### config.mk
export PLATFORM = ihp-sg13g2
export DESIGN_NAME = arith_seq
export DESIGN_NICKNAME = d
export VERILOG_FILES = /design/src/rtl/arith_pkg.sv /design/src/rtl/arith_seq.sv
export SDC_FILE = /design/constraint.sdc
export NUM_CORES = 1
export LEC_CHECK = 0
export BUFFER_PORTS_ARGS = -buffer_cell sg13g2_buf_2
export CAP_MARGIN = 20
export CORE_ASPECT_RATIO = 0.75
export CORE_MARGIN = 25
export CORE_UTILIZATION = 38
export DETAILED_ROUTE_END_ITERATION = 8
export MAX_ROUTING_LAYER = Metal4
export SLEW_MARGIN = 20
export SYNTH_ARGS = -nofsm -noshare
export SYNTH_HDL_FRONTEND = slang
export SYNTH_SLANG_ARGS = --single-unit
### constraint.sdc
create_clock -name clk -period 2.6 [get_ports clk]
set_clock_uncertainty 0.05 [all_clocks]
set_input_delay 0.52 -clock clk [delete_from_list [all_inputs] [get_ports clk]]
set_output_delay 0.52 -clock clk [all_outputs]
set_load 0.02 [all_outputs]
### src/rtl/arith_pkg.sv
// rtl/arith_pkg.sv - shared encodings for the sequential arithmetic unit
package arith_pkg;

  typedef enum logic [1:0] {
    OP_MUL  = 2'b00,
    OP_DIV  = 2'b01,
    OP_SQRT = 2'b10,
    OP_RSVD = 2'b11
  } op_e;

  typedef enum logic [1:0] {
    ST_IDLE = 2'b00,
    ST_RUN  = 2'b01,
    ST_DONE = 2'b10
  } state_e;

endpackage

### src/rtl/arith_seq.sv
// rtl/arith_seq.sv - multi-cycle unsigned mul, div/rem and isqrt on one shared add/sub datapath
module arith_seq
  import arith_pkg::*;
#(
  parameter int WIDTH = 8
) (
  input  logic             clk,
  input  logic             rst,
  input  logic             in_valid,
  output logic             in_ready,
  input  logic [1:0]       op,
  input  logic [WIDTH-1:0] in_a,
  input  logic [WIDTH-1:0] in_b,
  output logic             out_valid,
  input  logic             out_ready,
  output logic [WIDTH-1:0] out_hi,
  output logic [WIDTH-1:0] out_lo,
  output logic             flag
);

  localparam int CW = $clog2(WIDTH + 1);
  localparam int AW = WIDTH + 2;

  state_e           state, state_d;
  op_e              op_q, op_d;
  logic [CW-1:0]    cnt, cnt_d;
  // hi: MUL upper product / DIV partial remainder / SQRT remainder
  // lo: MUL multiplier+low product / DIV dividend+quotient / SQRT radicand, then root
  // opb: MUL multiplicand / DIV divisor / SQRT root under construction
  logic [WIDTH-1:0] hi, hi_d, lo, lo_d, opb, opb_d;
  logic             flag_q, flag_d;

  logic [AW-1:0]    alu_a, alu_b, alu_res;
  logic             alu_sub;
  logic             ge;
  logic             last;
  logic [WIDTH-1:0] div_shift, sqrt_shift;
  op_e              op_in;

  assign in_ready  = (state == ST_IDLE);
  assign out_valid = (state == ST_DONE);
  assign out_hi    = hi;
  assign out_lo    = lo;
  assign flag      = flag_q;

  assign op_in      = op_e'(op);
  assign last       = (cnt == CW'(1));
  assign ge         = ~alu_res[AW-1];
  // Remainder candidates used when the trial subtraction goes negative.
  assign div_shift  = {hi[WIDTH-2:0], lo[WIDTH-1]};
  assign sqrt_shift = {hi[WIDTH-3:0], lo[WIDTH-1 -: 2]};

  // Shared adder/subtractor: operand selection by the captured op.
  always_comb begin
    alu_a   = '0;
    alu_b   = '0;
    alu_sub = 1'b0;
    case (op_q)
      OP_MUL: begin
        alu_a = {2'b00, hi};
        alu_b = lo[0] ? {2'b00, opb} : '0;
      end
      OP_DIV: begin
        alu_a   = {1'b0, hi, lo[WIDTH-1]};
        alu_b   = {2'b00, opb};
        alu_sub = 1'b1;
      end
      OP_SQRT: begin
        // Trial (root << 2) | 1 against (rem << 2) | next two radicand bits.
        alu_a   = {hi, lo[WIDTH-1 -: 2]};
        alu_b   = {opb, 2'b01};
        alu_sub = 1'b1;
      end
      default: ;
    endcase
    alu_res = alu_sub ? (alu_a - alu_b) : (alu_a + alu_b);
  end

  // Next-state logic for IDLE -> RUN/DONE -> IDLE sequencing.
  always_comb begin
    state_d = state;
    case (state)
      ST_IDLE: begin
        if (in_valid) begin
          if (op_in == OP_RSVD || (op_in == OP_DIV && in_b == '0)) state_d = ST_DONE;
          else                                                     state_d = ST_RUN;
        end
      end
      ST_RUN:  if (last) state_d = ST_DONE;
      ST_DONE: if (out_ready) state_d = ST_IDLE;
      default: state_d = ST_IDLE;
    endcase
  end

  // Datapath next values: operand capture on accept, one iteration per RUN cycle.
  always_comb begin
    op_d   = op_q;
    cnt_d  = cnt;
    hi_d   = hi;
    lo_d   = lo;
    opb_d  = opb;
    flag_d = flag_q;
    case (state)
      ST_IDLE: begin
        if (in_valid) begin
          op_d   = op_in;
          flag_d = 1'b0;
          hi_d   = '0;
          lo_d   = in_a;
          opb_d  = in_b;
          cnt_d  = CW'(WIDTH);
          case (op_in)
            OP_MUL: begin
              lo_d  = in_b;
              opb_d = in_a;
            end
            OP_DIV: begin
              if (in_b == '0) begin
                hi_d   = in_a;
                lo_d   = '1;
                flag_d = 1'b1;
                cnt_d  = '0;
              end
            end
            OP_SQRT: begin
              opb_d = '0;
              cnt_d = CW'(WIDTH / 2);
            end
            default: begin
              lo_d   = '0;
              opb_d  = '0;
              flag_d = 1'b1;
              cnt_d  = '0;
            end
          endcase
        end
      end
      ST_RUN: begin
        cnt_d = cnt - CW'(1);
        case (op_q)
          OP_MUL: begin
            hi_d   = alu_res[WIDTH:1];
            lo_d   = {alu_res[0], lo[WIDTH-1:1]};
            flag_d = (alu_res[WIDTH:1] != '0);
          end
          OP_DIV: begin
            hi_d = ge ? alu_res[WIDTH-1:0] : div_shift;
            lo_d = {lo[WIDTH-2:0], ge};
          end
          OP_SQRT: begin
            hi_d  = ge ? alu_res[WIDTH-1:0] : sqrt_shift;
            opb_d = {opb[WIDTH-2:0], ge};
            // On the final step the finished root replaces the drained radicand.
            lo_d  = last ? {opb[WIDTH-2:0], ge} : {lo[WIDTH-3:0], 2'b00};
          end
          default: ;
        endcase
      end
      default: ;
    endcase
  end

  // State and datapath registers; reset aborts any operation in progress.
  always_ff @(posedge clk or posedge rst) begin
    if (rst) begin
      state  <= ST_IDLE;
      op_q   <= OP_MUL;
      cnt    <= '0;
      hi     <= '0;
      lo     <= '0;
      opb    <= '0;
      flag_q <= 1'b0;
    end else begin
      state  <= state_d;
      op_q   <= op_d;
      cnt    <= cnt_d;
      hi     <= hi_d;
      lo     <= lo_d;
      opb    <= opb_d;
      flag_q <= flag_d;
    end
  end

endmodule

### ihp-sg13g2_excerpts/config.mk
# Some lines of ihp-sg13g2/config.mk
# The design's config.mk overrides what is set with ?=.
export DONT_USE_CELLS += \
sg13g2_lgcp_1 \
sg13g2_sighold \
sg13g2_slgcp_1 \
sg13g2_dfrbp_2
export IO_PLACER_V ?= Metal2
export IO_PLACER_H ?= Metal3
export CORE_MARGIN ?= 17.5
export PLACE_DENSITY ?= 0.65
export MIN_ROUTING_LAYER    ?= Metal2
export MAX_ROUTING_LAYER    ?= Metal5
### ihp-sg13g2_excerpts/tech.lef
# Some lines of ihp-sg13g2/lef/sg13g2_tech.lef
LAYER Metal2
  TYPE ROUTING ;
  DIRECTION VERTICAL ;
  PITCH 0.48 ;
  WIDTH 0.20 ;
END Metal2
LAYER Metal3
  TYPE ROUTING ;
  DIRECTION HORIZONTAL ;
  PITCH 0.42 ;
  WIDTH 0.20 ;
END Metal3
LAYER Metal4
  TYPE ROUTING ;
  DIRECTION VERTICAL ;
  PITCH 0.48 ;
  WIDTH 0.20 ;
END Metal4
LAYER Metal5
  TYPE ROUTING ;
  DIRECTION HORIZONTAL ;
  PITCH 0.42 ;
  WIDTH 0.20 ;
END Metal5
# Some lines of ihp-sg13g2/lef/sg13g2_stdcell.lef
SITE CoreSite
  CLASS CORE ;
  SIZE 0.48 BY 3.78 ;
END CoreSite
### ihp-sg13g2_excerpts/setRC.tcl
# Some lines of ihp-sg13g2/setRC.tcl
# kohm/um and pF/um, for estimates until the routed wires are extracted.
set_layer_rc -layer Metal2 -resistance 2.53519E-03 -capacitance 1.69121E-04
set_layer_rc -layer Metal3 -resistance 1.54329E-03 -capacitance 1.82832E-04
set_layer_rc -layer Metal4 -resistance 6.31424E-04 -capacitance 1.66454E-04
set_layer_rc -layer Metal5 -resistance 6.84051E-04 -capacitance 8.57431E-05
set_wire_rc -signal -resistance 2.07259E-03 -capacitance 1.73072E-04
set_wire_rc -clock -resistance 2.48603E-03 -capacitance 1.44812E-04
### ihp-sg13g2_excerpts/cells.lib
/* An excerpt, not the whole library; the values are those that the flow read. Cells: for some kinds
   of gate, the type with the most instances after synthesis (run 1). Some cells of the worst setup
   path after layout (run 1) are included. Delay tables are given for some arcs of that path. Of an
   arc's conditions, only those that set its delay on the path are kept. Further tables are
   examples, with their first few index points only. Other cells, attributes and tables are omitted.
   */
/* ihp-sg13g2/lib/sg13g2_stdcell_typ_1p20V_25C.lib */
library (sg13g2_stdcell_typ_1p20V_25C) {
  delay_model : table_lookup;
  capacitive_load_unit (1,pf);
  leakage_power_unit : "1pW";
  time_unit : "1ns";
  voltage_unit : "1V";
  nom_temperature : 25;
  nom_voltage : 1.2;
  operating_conditions (sg13g2_stdcell_typ_1p20V_25C) {
    process : 1;
    temperature : 25;
    voltage : 1.2;
  }
  lu_table_template (TIMING_DELAY_7x7ds1) {
    variable_1 : input_net_transition;
    variable_2 : total_output_net_capacitance;
  }
  power_lut_template (passive_POWER_7x1ds1) {
    variable_1 : input_transition_time;
  }
  cell (sg13g2_a21oi_1) {
    area : 9.072;
    cell_leakage_power : 114.477;
    pin (Y) {
      direction : "output";
      function : "!((A1*A2)+B1)";
      max_capacitance : 0.3;
    }
    pin (A1) {
      direction : "input";
      capacitance : 0.00301392;
    }
    pin (A2) {
      direction : "input";
      capacitance : 0.00304949;
    }
    pin (B1) {
      direction : "input";
      capacitance : 0.00287829;
    }
  }
  cell (sg13g2_a221oi_1) {
    area : 14.5152;
    pin (Y) {
      direction : "output";
      function : "!((A1*A2)+(B1*B2)+C1)";
      max_capacitance : 0.3;
      timing () {
        related_pin : "A1";
        timing_sense : negative_unate;
        timing_type : combinational;
        when : "(A2 * B1 * !B2 * !C1)";
        cell_rise (TIMING_DELAY_7x7ds1) {
          index_1 ("0.0186, 0.0966, 0.174, 0.3294, 0.6408, 1.263, 2.5074");
          index_2 ("0.001, 0.0234, 0.039, 0.0648, 0.108, 0.18, 0.3");
          values ( \
            "0.10679, 0.30735, 0.444921, 0.671691, 1.05128, 1.68375, 2.7378", \
            "0.135137, 0.3378, 0.475713, 0.703604, 1.08316, 1.71695, 2.77014", \
            "0.154811, 0.360753, 0.498959, 0.72667, 1.1073, 1.73988, 2.79421", \
            "0.183059, 0.401952, 0.541986, 0.770378, 1.15091, 1.784, 2.83895", \
            "0.219355, 0.471195, 0.61993, 0.854234, 1.2376, 1.87153, 2.92674", \
            "0.256057, 0.574737, 0.74316, 0.998888, 1.39894, 2.04265, 3.09675", \
            "0.29415, 0.717137, 0.92849, 1.22462, 1.67253, 2.3567, 3.43885" \
          );
        }
      }
    }
    pin (A1) {
      direction : "input";
      capacitance : 0.00296655;
    }
    pin (A2) {
      direction : "input";
      capacitance : 0.00300247;
    }
    pin (B1) {
      direction : "input";
      capacitance : 0.00292453;
    }
    pin (B2) {
      direction : "input";
      capacitance : 0.00302059;
    }
    pin (C1) {
      direction : "input";
      capacitance : 0.0028559;
    }
  }
  cell (sg13g2_dfrbpq_1) {
    area : 48.9888;
    cell_leakage_power : 510.516;
    pin (Q) {
      direction : "output";
      function : "IQ";
      max_capacitance : 0.3;
    }
    pin (CLK) {
      direction : "input";
      capacitance : 0.00276968;
      internal_power () {
        rise_power (passive_POWER_7x1ds1) {
          index_1 ("0.0186, 0.0966");
          values ( \
            "0.0110468, 0.0106605" \
          );
        }
      }
    }
    pin (D) {
      direction : "input";
      capacitance : 0.00141962;
    }
    pin (RESET_B) {
      direction : "input";
      capacitance : 0.00508666;
    }
    ff (IQ,IQN) {
      clear : "RESET_B'";
      clocked_on : "CLK";
      next_state : "D";
    }
  }
  cell (sg13g2_nand2_1) {
    area : 7.2576;
    cell_leakage_power : 81.2456;
    pin (Y) {
      direction : "output";
      function : "!(A*B)";
      max_capacitance : 0.3;
    }
    pin (A) {
      direction : "input";
      capacitance : 0.00288593;
    }
    pin (B) {
      direction : "input";
      capacitance : 0.00297812;
    }
  }
  cell (sg13g2_nor2_1) {
    area : 7.2576;
    cell_leakage_power : 82.9235;
    pin (Y) {
      direction : "output";
      function : "!(A+B)";
      max_capacitance : 0.3;
    }
    pin (A) {
      direction : "input";
      capacitance : 0.00304068;
    }
    pin (B) {
      direction : "input";
      capacitance : 0.00291906;
    }
  }
  cell (sg13g2_o21ai_1) {
    area : 9.072;
    cell_leakage_power : 126.64;
    pin (Y) {
      direction : "output";
      function : "!((A1+A2)*B1)";
      max_capacitance : 0.3;
      timing () {
        related_pin : "A1";
        timing_sense : negative_unate;
        timing_type : combinational;
        cell_rise (TIMING_DELAY_7x7ds1) {
          index_1 ("0.0186, 0.0966, 0.174, 0.3294, 0.6408, 1.263, 2.5074");
          index_2 ("0.001, 0.0234, 0.039, 0.0648, 0.108, 0.18, 0.3");
          values ( \
            "0.0668415, 0.223627, 0.330984, 0.508018, 0.804765, 1.29807, 2.12143", \
            "0.0953483, 0.256032, 0.363672, 0.540956, 0.837477, 1.33134, 2.15476", \
            "0.113884, 0.283765, 0.391799, 0.569293, 0.86581, 1.36012, 2.18272", \
            "0.14018, 0.334521, 0.447091, 0.626565, 0.923634, 1.41808, 2.24234", \
            "0.177062, 0.419033, 0.545726, 0.737104, 1.04045, 1.5361, 2.35958", \
            "0.230108, 0.545586, 0.69841, 0.92049, 1.25197, 1.76604, 2.59242", \
            "0.311662, 0.729801, 0.929623, 1.20332, 1.59581, 2.17108, 3.04503" \
          );
        }
      }
    }
    pin (A1) {
      direction : "input";
      capacitance : 0.00337155;
    }
    pin (A2) {
      direction : "input";
      capacitance : 0.0033406;
    }
    pin (B1) {
      direction : "input";
      capacitance : 0.00320963;
    }
  }
}
Cells and area after synthesis (run 1), for the excerpt's cell types
{"cell_type": "o21ai_1", "n": 62, "area_um2": 562.5}
{"cell_type": "nor2_1", "n": 54, "area_um2": 391.9}
{"cell_type": "a21oi_1", "n": 53, "area_um2": 480.8}
{"cell_type": "dfrbpq_1", "n": 33, "area_um2": 1616.6}
{"cell_type": "nand2_1", "n": 33, "area_um2": 239.5}
{"cell_type": "a221oi_1", "n": 21, "area_um2": 304.8}
{"cell_type": "types not in the excerpt (32)", "n": 271, "area_um2": 3097.9}
{"cell_type": "all cells", "n": 527, "area_um2": 6694.0}

Slew, load and delay along the final worst setup path (run 1)
Loads are pin plus wire capacitance. Wire resistance can move a delay away from a plain table lookup.
{"block": "layout_launch", "kind": "flip-flop to flip-flop", "launch_clk_at_ns": 0.1705}
{"cell_type": "dfrbpq_2", "pins": "CLK to Q", "edge_in_out": "rise to fall", "wire_delay_in_ns": 0.0000, "input_slew_ns": 0.0277, "output_load_pF": 0.0340, "arc_delay_ns": 0.2157}
{"cell_type": "buf_8", "pins": "A to X", "edge_in_out": "fall to fall", "wire_delay_in_ns": 0.0006, "input_slew_ns": 0.0646, "output_load_pF": 0.0474, "arc_delay_ns": 0.1009}
{"cell_type": "nor2b_2", "pins": "A to Y", "edge_in_out": "fall to rise", "wire_delay_in_ns": 0.0016, "input_slew_ns": 0.0335, "output_load_pF": 0.0115, "arc_delay_ns": 0.0666}
{"cell_type": "a21oi_2", "pins": "B1 to Y", "edge_in_out": "rise to fall", "wire_delay_in_ns": 0.0002, "input_slew_ns": 0.0649, "output_load_pF": 0.0053, "arc_delay_ns": 0.0382}
{"cell_type": "o21ai_1", "pins": "A1 to Y", "edge_in_out": "fall to rise", "wire_delay_in_ns": 0.0000, "input_slew_ns": 0.0463, "output_load_pF": 0.0224, "arc_delay_ns": 0.2281}
{"cell_type": "buf_2", "pins": "A to X", "edge_in_out": "rise to rise", "wire_delay_in_ns": 0.0004, "input_slew_ns": 0.2479, "output_load_pF": 0.0155, "arc_delay_ns": 0.1580}
{"cell_type": "o21ai_1", "pins": "A2 to Y", "edge_in_out": "rise to fall", "wire_delay_in_ns": 0.0002, "input_slew_ns": 0.0498, "output_load_pF": 0.0040, "arc_delay_ns": 0.0617}
{"cell_type": "a22oi_1", "pins": "B1 to Y", "edge_in_out": "fall to rise", "wire_delay_in_ns": 0.0000, "input_slew_ns": 0.0491, "output_load_pF": 0.0150, "arc_delay_ns": 0.1531}
{"cell_type": "nor3_2", "pins": "B to Y", "edge_in_out": "rise to fall", "wire_delay_in_ns": 0.0002, "input_slew_ns": 0.1599, "output_load_pF": 0.0153, "arc_delay_ns": 0.0933}
{"cell_type": "o21ai_1", "pins": "A2 to Y", "edge_in_out": "fall to rise", "wire_delay_in_ns": 0.0002, "input_slew_ns": 0.0598, "output_load_pF": 0.0044, "arc_delay_ns": 0.0984}
{"cell_type": "nand4_1", "pins": "D to Y", "edge_in_out": "rise to fall", "wire_delay_in_ns": 0.0000, "input_slew_ns": 0.0902, "output_load_pF": 0.0111, "arc_delay_ns": 0.1879}
{"cell_type": "a221oi_1", "pins": "B2 to Y", "edge_in_out": "fall to rise", "wire_delay_in_ns": 0.0002, "input_slew_ns": 0.1570, "output_load_pF": 0.0108, "arc_delay_ns": 0.2423}
{"cell_type": "xnor2_1", "pins": "A to Y", "edge_in_out": "rise to rise", "wire_delay_in_ns": 0.0001, "input_slew_ns": 0.2012, "output_load_pF": 0.0131, "arc_delay_ns": 0.1853}
{"cell_type": "buf_2", "pins": "A to X", "edge_in_out": "rise to rise", "wire_delay_in_ns": 0.0001, "input_slew_ns": 0.1474, "output_load_pF": 0.0272, "arc_delay_ns": 0.1505}
{"cell_type": "mux2_1", "pins": "S to X", "edge_in_out": "rise to fall", "wire_delay_in_ns": 0.0002, "input_slew_ns": 0.0677, "output_load_pF": 0.0040, "arc_delay_ns": 0.1686}
{"cell_type": "a221oi_1", "pins": "A1 to Y", "edge_in_out": "fall to rise", "wire_delay_in_ns": 0.0000, "input_slew_ns": 0.0401, "output_load_pF": 0.0042, "arc_delay_ns": 0.1432}
{"cell_type": "a221oi_1", "pins": "C1 to Y", "edge_in_out": "rise to fall", "wire_delay_in_ns": 0.0000, "input_slew_ns": 0.1229, "output_load_pF": 0.0026, "arc_delay_ns": 0.0604}
{"block": "layout_capture", "t_arrival_ns": 2.5269, "required_ns": 2.5860, "setup_slack_ns": 0.0591}

==> metrics.md, run 1 <==
| Metric | Value |
|---|---|
| Residual DRC | `0` |
| Top cells by area, synth | `dfrbpq_1, mux2_1, o21ai_1` |
| CTS Buf Count | `9` |
| Fmax | `394 MHz` |
| Worst slew pin tran | `575 ps` |
| Register bit total from synthesis | `33` |
| Htree depth | `3` |
| Yosys top cell by area | `dfrbpq_1` |
| Fin crit share | `97.7%` |
| # nets final | `654` |
| Relative slew margins | `77.1%` |
| First drt pass iteration count | `5` |
| Unrepaired setup endpoints after global routing | `yes` |
| IO Pins | `41` |
| Maxcap violations | `0` |
| Routability cong. | `0.646` |
| Placed instance area | `7040 um2` |
| Cell row count | `30` |
| Synth Warn # | `1` |
| CP Cell Sequence | `buf_8 -> nor2b_2 -> a21oi_2 -> o21ai_1 -> buf_2 -> o21ai_1 -> a22oi_1 -> nor3_2 -> o21ai_1 -> nand4_1 -> a221oi_1 -> xnor2_1 -> buf_2 -> mux2_1 -> a221oi_1 -> a221oi_1` |
| Routed wire length | `17.9 mm` |
| Number of global-route vias before repair | `4123` |
| # placed instances | `597` |
| FF+latch area | `1630 um2` |
| Die width | `203 um` |
| Most common cell in the netlist | `o21ai_1` |
| CTS root buffer | `buf_8` |
| Critical path class | `reg -> reg` |
| Total gr overflow | `0` |
| Die Footprint | `33500 um2` |
| Critical path peak fanout | `7` |
| Hpwl dp | `14.2 mm` |
| Multi-input gate area | `4330 um2` |
| Yosys cell types | `38` |
| Non-filler cells, final | `637` |
| Slowest cell on crit path | `a221oi_1` |
| Syn Nets | `549` |
| Crit path time final | `2540 ps` |
| Slew Viols, Final | `0` |
| Mapped Cells | `527` |
| Drt wl/cell | `28.1 um` |
| Worst Hold Margin | `270 ps` |
| CTS tree | `built` |
| Max-fanout violation count | `0` |
| Slowest Stage Delay on Critical Path | `240 ps` |
| Worst hold path class | `reg -> reg` |
| Status | `complete, no violations` |
| Number of nets with antenna violations after routing | `0` |
| CP Launch Type | `flip-flop` |
| Most frequent cells after synthesis | `o21ai_1, nor2_1, a21oi_1, dfrbpq_1, nand2_1` |
| Share of cells above drive strength 1 | `14.3%` |
| Initial DRC count | `372` |
| Hold Violations, Final | `0` |
| CTS Sinks | `33` |
| Fill count | `1139` |
| Input/output buffers | `40` |
| Register area share after synthesis | `24.2%` |
| GRT Total Usage | `9.70%` |
| Design Area, Final | `7580 um2` |
| Top-area cell type share of the netlist area | `24.2%` |
| P&R area growth vs syn | `13.2%` |
| Initial antenna violation count | `0` |
| Critical Path AT | `2530 ps` |
| Via count | `4225` |
| Initial Utilization | `38.7%` |
| Worst setup EP type | `flip-flop` |
| Worst-skew pair later-pin latency | `170 ps` |
| Avg Cell Area, Syn | `12.7 um2` |
| Dominant synthesized flop cell | `dfrbpq_1` |
| First-pass GRT wire length | `27.1 mm` |
| Inserted Diodes | `0` |
| Number of well taps | `0` |
| Reg clk slew, reported paths | `30 ps` |
| Netlist Area Pre-Place | `6700 um2` |
| # setup viols final | `0` |
| Pin count of the biggest net entering global routing | `9` |
| CP required | `2590 ps` |
| Die Y | `165 um` |
| Core Footprint | `17300 um2` |
| Vias/cell | `6.63` |
| Deepest clock path buffer count | `2` |
[worst max-delay path: cells and delay by family, from the launching register on]
kind | cells | cell delay, ps
flops | 1 | 220
compound gates | 8 | 1020
simple gates | 3 | 350
buf+inv | 3 | 410
mux | 1 | 170
xor+xnor | 1 | 190
[final cells by class]
class	count	area share, %
inverters	31	2.32
flip-flops and latches	33	21.5
clock inverters	7	0.503
multi-input cells	412	57.1
clock buffers	9	2.80
repair buffers	145	15.8
[path summary, 6_finish.rpt]
kind	start	to	slack (ps)	depth (start not counted)
max	op_q[1]$_DFFE_PP0P_	out_hi[6]$_DFFE_PP0P_	60	16
min	cnt[3]$_DFFE_PP0P_	cnt[3]$_DFFE_PP0P_	270	2
max reg2reg	op_q[1]$_DFFE_PP0P_	out_hi[6]$_DFFE_PP0P_	60	16
min reg2reg	cnt[3]$_DFFE_PP0P_	cnt[3]$_DFFE_PP0P_	270	2
max in group asynchronous	rst	flag$_DFFE_PP0P_	1350	4
min in group asynchronous	rst	opb[1]$_DFFE_PP0P_	650	2
[cell families after synthesis]
kind of cell / count (synthesis) / synth area share [%]
buf+inv: 82 / 11.9
mux: 32 / 8.70
flops: 33 / 24.2
xor+xnor: 16 / 3.47
compound gates: 177 / 27.1
simple gates: 187 / 24.7
[sequential cells by signal, indices dropped and copies added, names as in the netlist]
signal / cells
cnt: 4
flag: 1
op_q: 2
opb: 8
out_hi: 8
out_lo: 8
state: 2
[per-stage QoR]
| stage | setup TNS (ps) | setup slack, ps | utilization, % |
|---|---|---|---|
| 2_1_floorplan | 0 | 188 | - |
| 3_3_place_gp | 0 | 59.5 | 40.7 |
| 3_5_place_dp | -99.0 | -45.5 | 40.7 |
| 4_1_cts | 0 | 11.2 | 42.2 |
| 5_1_grt | -512 | -104 | 43.8 |
| 6_report | 0 | 59.1 | 43.8 |
[cell usage in the layout (no fill, tap or decap), drive strengths merged]
| cell type | n |
|---|---|
| nand2b | 22 |
| or4 | 3 |
| dfrbpq | 33 |
| and4 | 2 |
| a22oi | 30 |
| inv | 38 |
| or2 | 4 |
| nor4 | 10 |
| xor2 | 7 |
| nor3 | 9 |
| a21o | 11 |
| mux2 | 32 |
| nand4 | 2 |
| and2 | 13 |
| buf | 154 |
| nand3b | 3 |
| nand2 | 35 |
| a221oi | 21 |
| o21ai | 62 |
| xnor2 | 9 |
| nor2 | 55 |
| nor2b | 16 |
| a21oi | 53 |
| and3 | 2 |
| nand3 | 11 |
[routing by layer]
layer / wire length [um] / vias up / part of all wire, % / GRT usage, %
Metal1: - / 2101 / - / -
Metal2: 7810 / 1957 / 44 / 15.1
Metal3: 9230 / 167 / 52 / 12.8
Metal4: 825 / 0 / 4.6 / 0.122
Metal5: 0 / - / 0 / -
[what timing repair did]
item                                    CTS  global route
pin swaps                                 2            19
setup buffers                             1            23
resized for setup                         0            27
hold buffers                              0             0
endpoints found under the setup margin    4            11
Power of run 1 is left out: the tool's default activity adds up to more than one toggle a clock period on the data nets, which glitch-free logic cannot reach.
==> run 2: changes to the inputs <==
--- a/config.mk
+++ b/config.mk
@@ -10,8 +10,11 @@
 export CORE_ASPECT_RATIO = 0.75
 export CORE_MARGIN = 25
 export CORE_UTILIZATION = 38
+export CTS_BUF_LIST = sg13g2_buf_4
 export DETAILED_ROUTE_END_ITERATION = 8
+export GPL_TIMING_DRIVEN = 0
 export MAX_ROUTING_LAYER = Metal4
+export PLACE_DENSITY = 0.56
 export SLEW_MARGIN = 20
 export SYNTH_ARGS = -nofsm -noshare
 export SYNTH_HDL_FRONTEND = slang
==> metrics.md, run 2 (same netlist as run 1, synthesis figures left out) <==
| Metric | Value |
|---|---|
| Status | `finished with violations` |
| Failing checks | `negative setup slack` |
| Initial Utilization | `38.7% (unchanged)` |
| # nets final | `710 (+8.6%)` |
| TNS Setup | `-177 ps (-177 ps)` |
| CP Launch Type | `flip-flop` |
| Routability cong. | `0.625 (-3.2%)` |
| Number of global-route vias before repair | `4454 (+8.0%)` |
| Pin count of the biggest net entering global routing | `9 (unchanged)` |
| CTS Buf Count | `9 (unchanged)` |
| CTS root buffer | `buf_4` |
| Worst-case reg-to-reg path depth | `19 (+3)` |
| Cell row count | `30 (unchanged)` |
| Commonest non-fill, non-tap cell in the layout | `buf_1` |
| Unrepaired setup endpoints after global routing | `yes` |
| Relative slew margins | `78.2% (+1.2 points)` |
| Maxcap violations | `0 (unchanged)` |
| Total gr overflow | `0 (unchanged)` |
| R2r setup slk | `-50 ps (-110 ps)` |
| Drt wl/cell | `29.4 um (+4.9%)` |
| R2r endpoint | `out_hi[6]$_DFFE_PP0P_` |
| Most frequent cells in the layout | `buf_1, o21ai_1, buf_2` |
| Final worst setup slack | `-46.4 ps (-106 ps)` |
| First-pass GRT wire length | `30.9 mm (+14%)` |
| Worst hold path depth | `2 (unchanged)` |
| Input/output buffers | `39 (-2.5%)` |
| Critical path peak fanout | `8 (+1)` |
| Non-filler cells, final | `693 (+8.8%)` |
| Max-fanout violation count | `0 (unchanged)` |
| Die Y | `165 um (unchanged)` |
| Vias/cell | `6.53 (-1.6%)` |
| Worst slew pin tran | `546 ps (-28.9 ps)` |
| Inserted Diodes | `0 (unchanged)` |
| Fmax | `378 MHz (-4.0%)` |
| Initial DRC count | `351 (-5.6%)` |
| Critical path class | `reg -> reg` |
| Slew Viols, Final | `0 (unchanged)` |
| Fin crit share | `102% (+4.1 points)` |
| IO Pins | `41 (unchanged)` |
| Deepest clock path buffer count | `2 (unchanged)` |
| Hold_sp | `cnt[3]$_DFFE_PP0P_` |
| Initial antenna violation count | `0 (unchanged)` |
| Worst-skew pair later-pin latency | `240 ps (+70 ps)` |
| Die Footprint | `33500 um2 (unchanged)` |
| Via count | `4524 (+7.1%)` |
| Die width | `203 um (unchanged)` |
| Htree depth | `3 (unchanged)` |
| Crit path time final | `2650 ps (+106 ps)` |
| Hold EP | `cnt[3]$_DFFE_PP0P_` |
| Share of cells above drive strength 1 | `17.5% (+3.2 points)` |
| CP required | `2630 ps (+40 ps)` |
| Hpwl dp | `15.8 mm (+11%)` |
| Residual DRC | `0 (unchanged)` |
| Critical Path AT | `2680 ps (+150 ps)` |
| CTS tree | `built` |
| Number of well taps | `0 (unchanged)` |
| Reg clk slew, reported paths | `40 ps (about the same)` |
| Core Footprint | `17300 um2 (unchanged)` |
| Worst setup EP type | `flip-flop` |
| Routed wire length | `20.4 mm (+14%)` |
| # setup viols final | `5 (+5)` |
| CTS Sinks | `33 (unchanged)` |
| P&R area growth vs syn | `23.4%` |
| First drt pass iteration count | `5 (unchanged)` |
| R2r startpoint | `op_q[0]$_DFFE_PP0P_` |
| # placed instances | `606 (+1.5%)` |
| Hold Violations, Final | `0 (unchanged)` |
| Worst hold path class | `reg -> reg` |
| GRT Total Usage | `11.4% (+1.7 points)` |
| Number of nets with antenna violations after routing | `0 (unchanged)` |
| Crit path from | `op_q[0]$_DFFE_PP0P_` |
-- run 2: final cells by class --
class | count | area (um2)
clock inverter | 7 | 38.1
buffer | 48 | 541
inverter | 31 | 176
fill | 1084 | 9050
clock buffer | 9 | 131
timing repair buffer | 153 | 1390
sequential | 33 | 1630
multi-input combinational | 412 | 4360
-- run 2: metal layers --
metal / up-vias / GRT usage, % / wire length (um)
Metal1: 2210 / - / -
Metal2: 2098 / 18.1 / 9030
Metal4: 0 / 0.244 / 1140
Metal5: - / - / 0
Metal3: 216 / 14.7 / 10200
-- run 2: how the worst max path moves through the flow --
stage | endpoint | slack, ps | cells past startpoint
after detailed placement | out_lo[0]$_DFFE_PP0P_ | -1260 | 21
after global placement | out_lo[0]$_DFFE_PP0P_ | -280 | 17
after floorplan | out_hi[6]$_DFFE_PP0P_ | 190 | 15
after global routing | out_lo[0]$_DFFE_PP0P_ | -240 | 20
after CTS | out_lo[0]$_DFFE_PP0P_ | 1 | 21
final | out_hi[6]$_DFFE_PP0P_ | -50 | 19
-- run 2: through the flow --
step	utilization [%]	worst slack, ps	instance area [um2]	hold WS (ps)
floorplan	-	188	6700	231
global placement	40.7	-276	7050	265
detailed placement	42.4	-1260	7340	266
CTS	47.1	1.22	8160	280
global route	47.7	-239	8260	287
finish	47.7	-46.4	8260	281
-- run 2: timing repair --
item,in CTS,in global routing
resized for setup,46,12
setup buffers,61,26
hold buffers,0,0
setup endpoints to repair,11,11
pin swaps,21,29
gates cloned,0,0
-- run 2: worst max-delay path, stage by stage, from the launching register on --
cell and delay, ps:
dfrbpq_2 200, buf_8 80, buf_8 80, inv_4 30
buf_2 150, a21oi_2 100, o21ai_1 160, nand2b_2 110
a221oi_1 150, buf_2 120, nor4_2 40, o21ai_1 50
nand4_1 180, a221oi_1 200, buf_2 130, xnor2_1 100
buf_2 150, mux2_1 180, a221oi_1 140, a221oi_1 80
Power of run 2 is left out for the same reason.
==> run 3: changes to the inputs <==
--- a/config.mk
+++ b/config.mk
@@ -5,6 +5,7 @@
 export SDC_FILE = /design/constraint.sdc
 export NUM_CORES = 1
 export LEC_CHECK = 0
+export ABC_AREA = 1
 export BUFFER_PORTS_ARGS = -buffer_cell sg13g2_buf_2
 export CAP_MARGIN = 20
 export CORE_ASPECT_RATIO = 0.75
@@ -14,7 +15,7 @@
 export DETAILED_ROUTE_END_ITERATION = 8
 export GPL_TIMING_DRIVEN = 0
 export MAX_ROUTING_LAYER = Metal4
-export PLACE_DENSITY = 0.56
+export PLACE_DENSITY = 0.57
 export SLEW_MARGIN = 20
 export SYNTH_ARGS = -nofsm -noshare
 export SYNTH_HDL_FRONTEND = slang
==> metrics.md, run 3 <==
| Metric | Value |
|---|---|
| Initial antenna violation count | `0 (unchanged)` |
| Die width | `190 um (-6.6%)` |
| Deepest clock path buffer count | `2 (unchanged)` |
| CP Launch Type | `flip-flop` |
| Reg clk slew, reported paths | `40 ps (about the same)` |
| Routed wl Metal3 | `7.85 mm (-23%)` |
| Mapped Cells | `468 (-11%)` |
| Worst setup EP type | `flip-flop` |
| Max-fanout violation count | `0 (unchanged)` |
| IO Pins | `41 (unchanged)` |
| Vias/cell | `6.16 (-5.6%)` |
| Worst slew pin tran | `385 ps (-161 ps)` |
| Yosys cell types | `32 (-16%)` |
| CTS tree | `built` |
| Worst-skew pair later-pin latency | `240 ps (about the same)` |
| Number of global-route vias before repair | `3739 (-16%)` |
| Initial Utilization | `39.2% (+0.53 points)` |
| Fill count | `910 (-16%)` |
| Die Y | `155 um (-6.1%)` |
| Routability cong. | `0.629 (+0.58%)` |
| Hpwl dp | `13.1 mm (-17%)` |
| CTS Sinks | `33 (unchanged)` |
| # nets final | `625 (-12%)` |
| P&R area growth vs syn | `25.0%` |
| Metal4 wire len | `1.11 mm (-2.1%)` |
| Drt wl/cell | `27.9 um (-5.2%)` |
| Core Footprint | `14200 um2 (-18%)` |
| Input/output buffers | `40 (+2.6%)` |
| Critical path class | `reg -> reg` |
| Register area share after synthesis | `29.0% (+4.9 points)` |
| Dpl ws | `-416 ps (+841 ps)` |
| Slowest Stage Delay on Critical Path | `240 ps (+40 ps)` |
| Htree depth | `3 (unchanged)` |
| Top cells by area, synth | `dfrbpq_1, nand2_1, o21ai_1` |
| Syn Nets | `490 (-11%)` |
| Crit path time final | `2550 ps (-95.6 ps)` |
| Status | `complete, no violations` |
| GRT Total Usage | `10.5% (-0.91 points)` |
| Unrepaired setup endpoints after global routing | `yes` |
| Critical Path AT | `2620 ps (-60 ps)` |
| Die Footprint | `29400 um2 (-12%)` |
| Slew Viols, Final | `0 (unchanged)` |
| First drt pass iteration count | `4 (-1)` |
| Routed wire length | `17.0 mm (-17%)` |
| Maxcap violations | `0 (unchanged)` |
| Inserted Diodes | `0 (unchanged)` |
| First-pass GRT wire length | `24.9 mm (-19%)` |
| Residual DRC | `0 (unchanged)` |
| Most frequent cells after synthesis | `nand2_1, inv_1, o21ai_1, a21oi_1, nor2_1` |
| Most common cell in the netlist | `nand2_1` |
| Top sig layer | `Metal4` |
| # setup viols final | `0 (-5)` |
| Via count | `3745 (-17%)` |
| Number of well taps | `0 (unchanged)` |
| Yosys top cell by area | `dfrbpq_1` |
| Number of nets with antenna violations after routing | `0 (unchanged)` |
| Slowest cell on crit path | `or4_1` |
| Critical Path Most Common Cell | `buf_1` |
| CP required | `2670 ps (+40 ps)` |
| Metal2 WL | `8.00 mm (-11%)` |
| Share of cells above drive strength 1 | `22.0% (+4.6 points)` |
| Cell row count | `27 (-10%)` |
| Dominant synthesized flop cell | `dfrbpq_1` |
| Initial DRC count | `290 (-17%)` |
| Hold Violations, Final | `0 (unchanged)` |
| CTS Buf Count | `9 (unchanged)` |
| # hold bufs at CTS | `0 (unchanged)` |
| CTS root buffer | `buf_4` |
| Synth Warn # | `1 (unchanged)` |
| Commonest non-fill, non-tap cell in the layout | `buf_1` |
| Fin crit share | `98.1% (-3.7 points)` |
| Relative slew margins | `84.6% (+6.4 points)` |
| Critical path peak fanout | `6 (-2)` |
| Register bit total from synthesis | `33 (unchanged)` |
| Pin count of the biggest net entering global routing | `9 (unchanged)` |
| Final worst setup slack | `49.2 ps (+95.6 ps)` |
| Worst hold path class | `reg -> reg` |
| Most frequent cells in the layout | `buf_1, nand2_1, inv_1` |
| Netlist Area Pre-Place | `5570 um2 (-17%)` |
| Avg Cell Area, Syn | `11.9 um2 (-6.3%)` |
| Top-area cell type share of the netlist area | `29.0% (+4.9 points)` |
| Fmax | `392 MHz (+3.7%)` |
| Total gr overflow | `0 (unchanged)` |
run 3: kinds of logic after synthesis:
family	synth area share, %
buffers and inverters	10.4
XOR/XNOR	4.17
flip-flops	29.0
AO/OA/AOI/OAI	25.6
AND/OR/NAND/NOR	30.9
run 3: critical path, delay by kind of cell, from the launching register on:
kind                   cells  cell delay [ps]
XOR/XNOR                   2              270
AO/OA/AOI/OAI              2              130
buffers and inverters     11              770
AND/OR/NAND/NOR           10             1060
flip-flops                 1              190
run 3: layer usage:
layer / vias up / track usage (%)
Metal1: 1886 / -
Metal2: 1721 / 17.4
Metal3: 138 / 12.8
Metal4: 0 / 0.489
Metal5: - / -
run 3: stage by stage:
stage | area, um2 | hold slack (ps) | utilization (%) | setup TNS [ps] | std cells
floorplan | 5570 | 230 | - | 0 | 468
global placement | 5930 | 247 | 41.8 | 0 | 508
finish | 6960 | 255 | 49.0 | 0 | 608
detailed placement | 6120 | 252 | 43.1 | -2770 | 534
global route | 6960 | 278 | 49.0 | -1090 | 608
CTS | 6510 | 264 | 45.8 | -17.2 | 568
run 3: layout make-up:
cell class	instances	area (um2)	share of cell area, %
multi-input combinational	360	3490	50.1
sequential	33	1620	23.3
timing repair buffer	125	1110	16.0
inverter	54	316	4.54
buffer	20	258	3.70
clock buffer	9	131	1.88
clock inverter	7	38.1	0.547
run 3: path summary, 6_finish.rpt:
check | startpoint | to | slack [ps] | depth (start not counted)
worst min register to register | flag$_DFFE_PP0P_ | flag$_DFFE_PP0P_ | 250 | 2
min in group asynchronous | rst | out_hi[5]$_DFFE_PP0P_ | 610 | 3
worst max-delay path | op_q[1]$_DFFE_PP0P_ | flag$_DFFE_PP0P_ | 50 | 25
worst min-delay path | flag$_DFFE_PP0P_ | flag$_DFFE_PP0P_ | 250 | 2
worst max register to register | op_q[1]$_DFFE_PP0P_ | flag$_DFFE_PP0P_ | 50 | 25
max in group asynchronous | rst | opb[0]$_DFFE_PP0P_ | 1340 | 5
run 3: what timing repair did:
action,4_1_cts,5_1_grt
pin swaps,4,32
setup endpoints to repair,10,11
cloned,0,0
setup buffers,18,44
resized for setup,18,33
Power of run 3 is left out for the same reason.
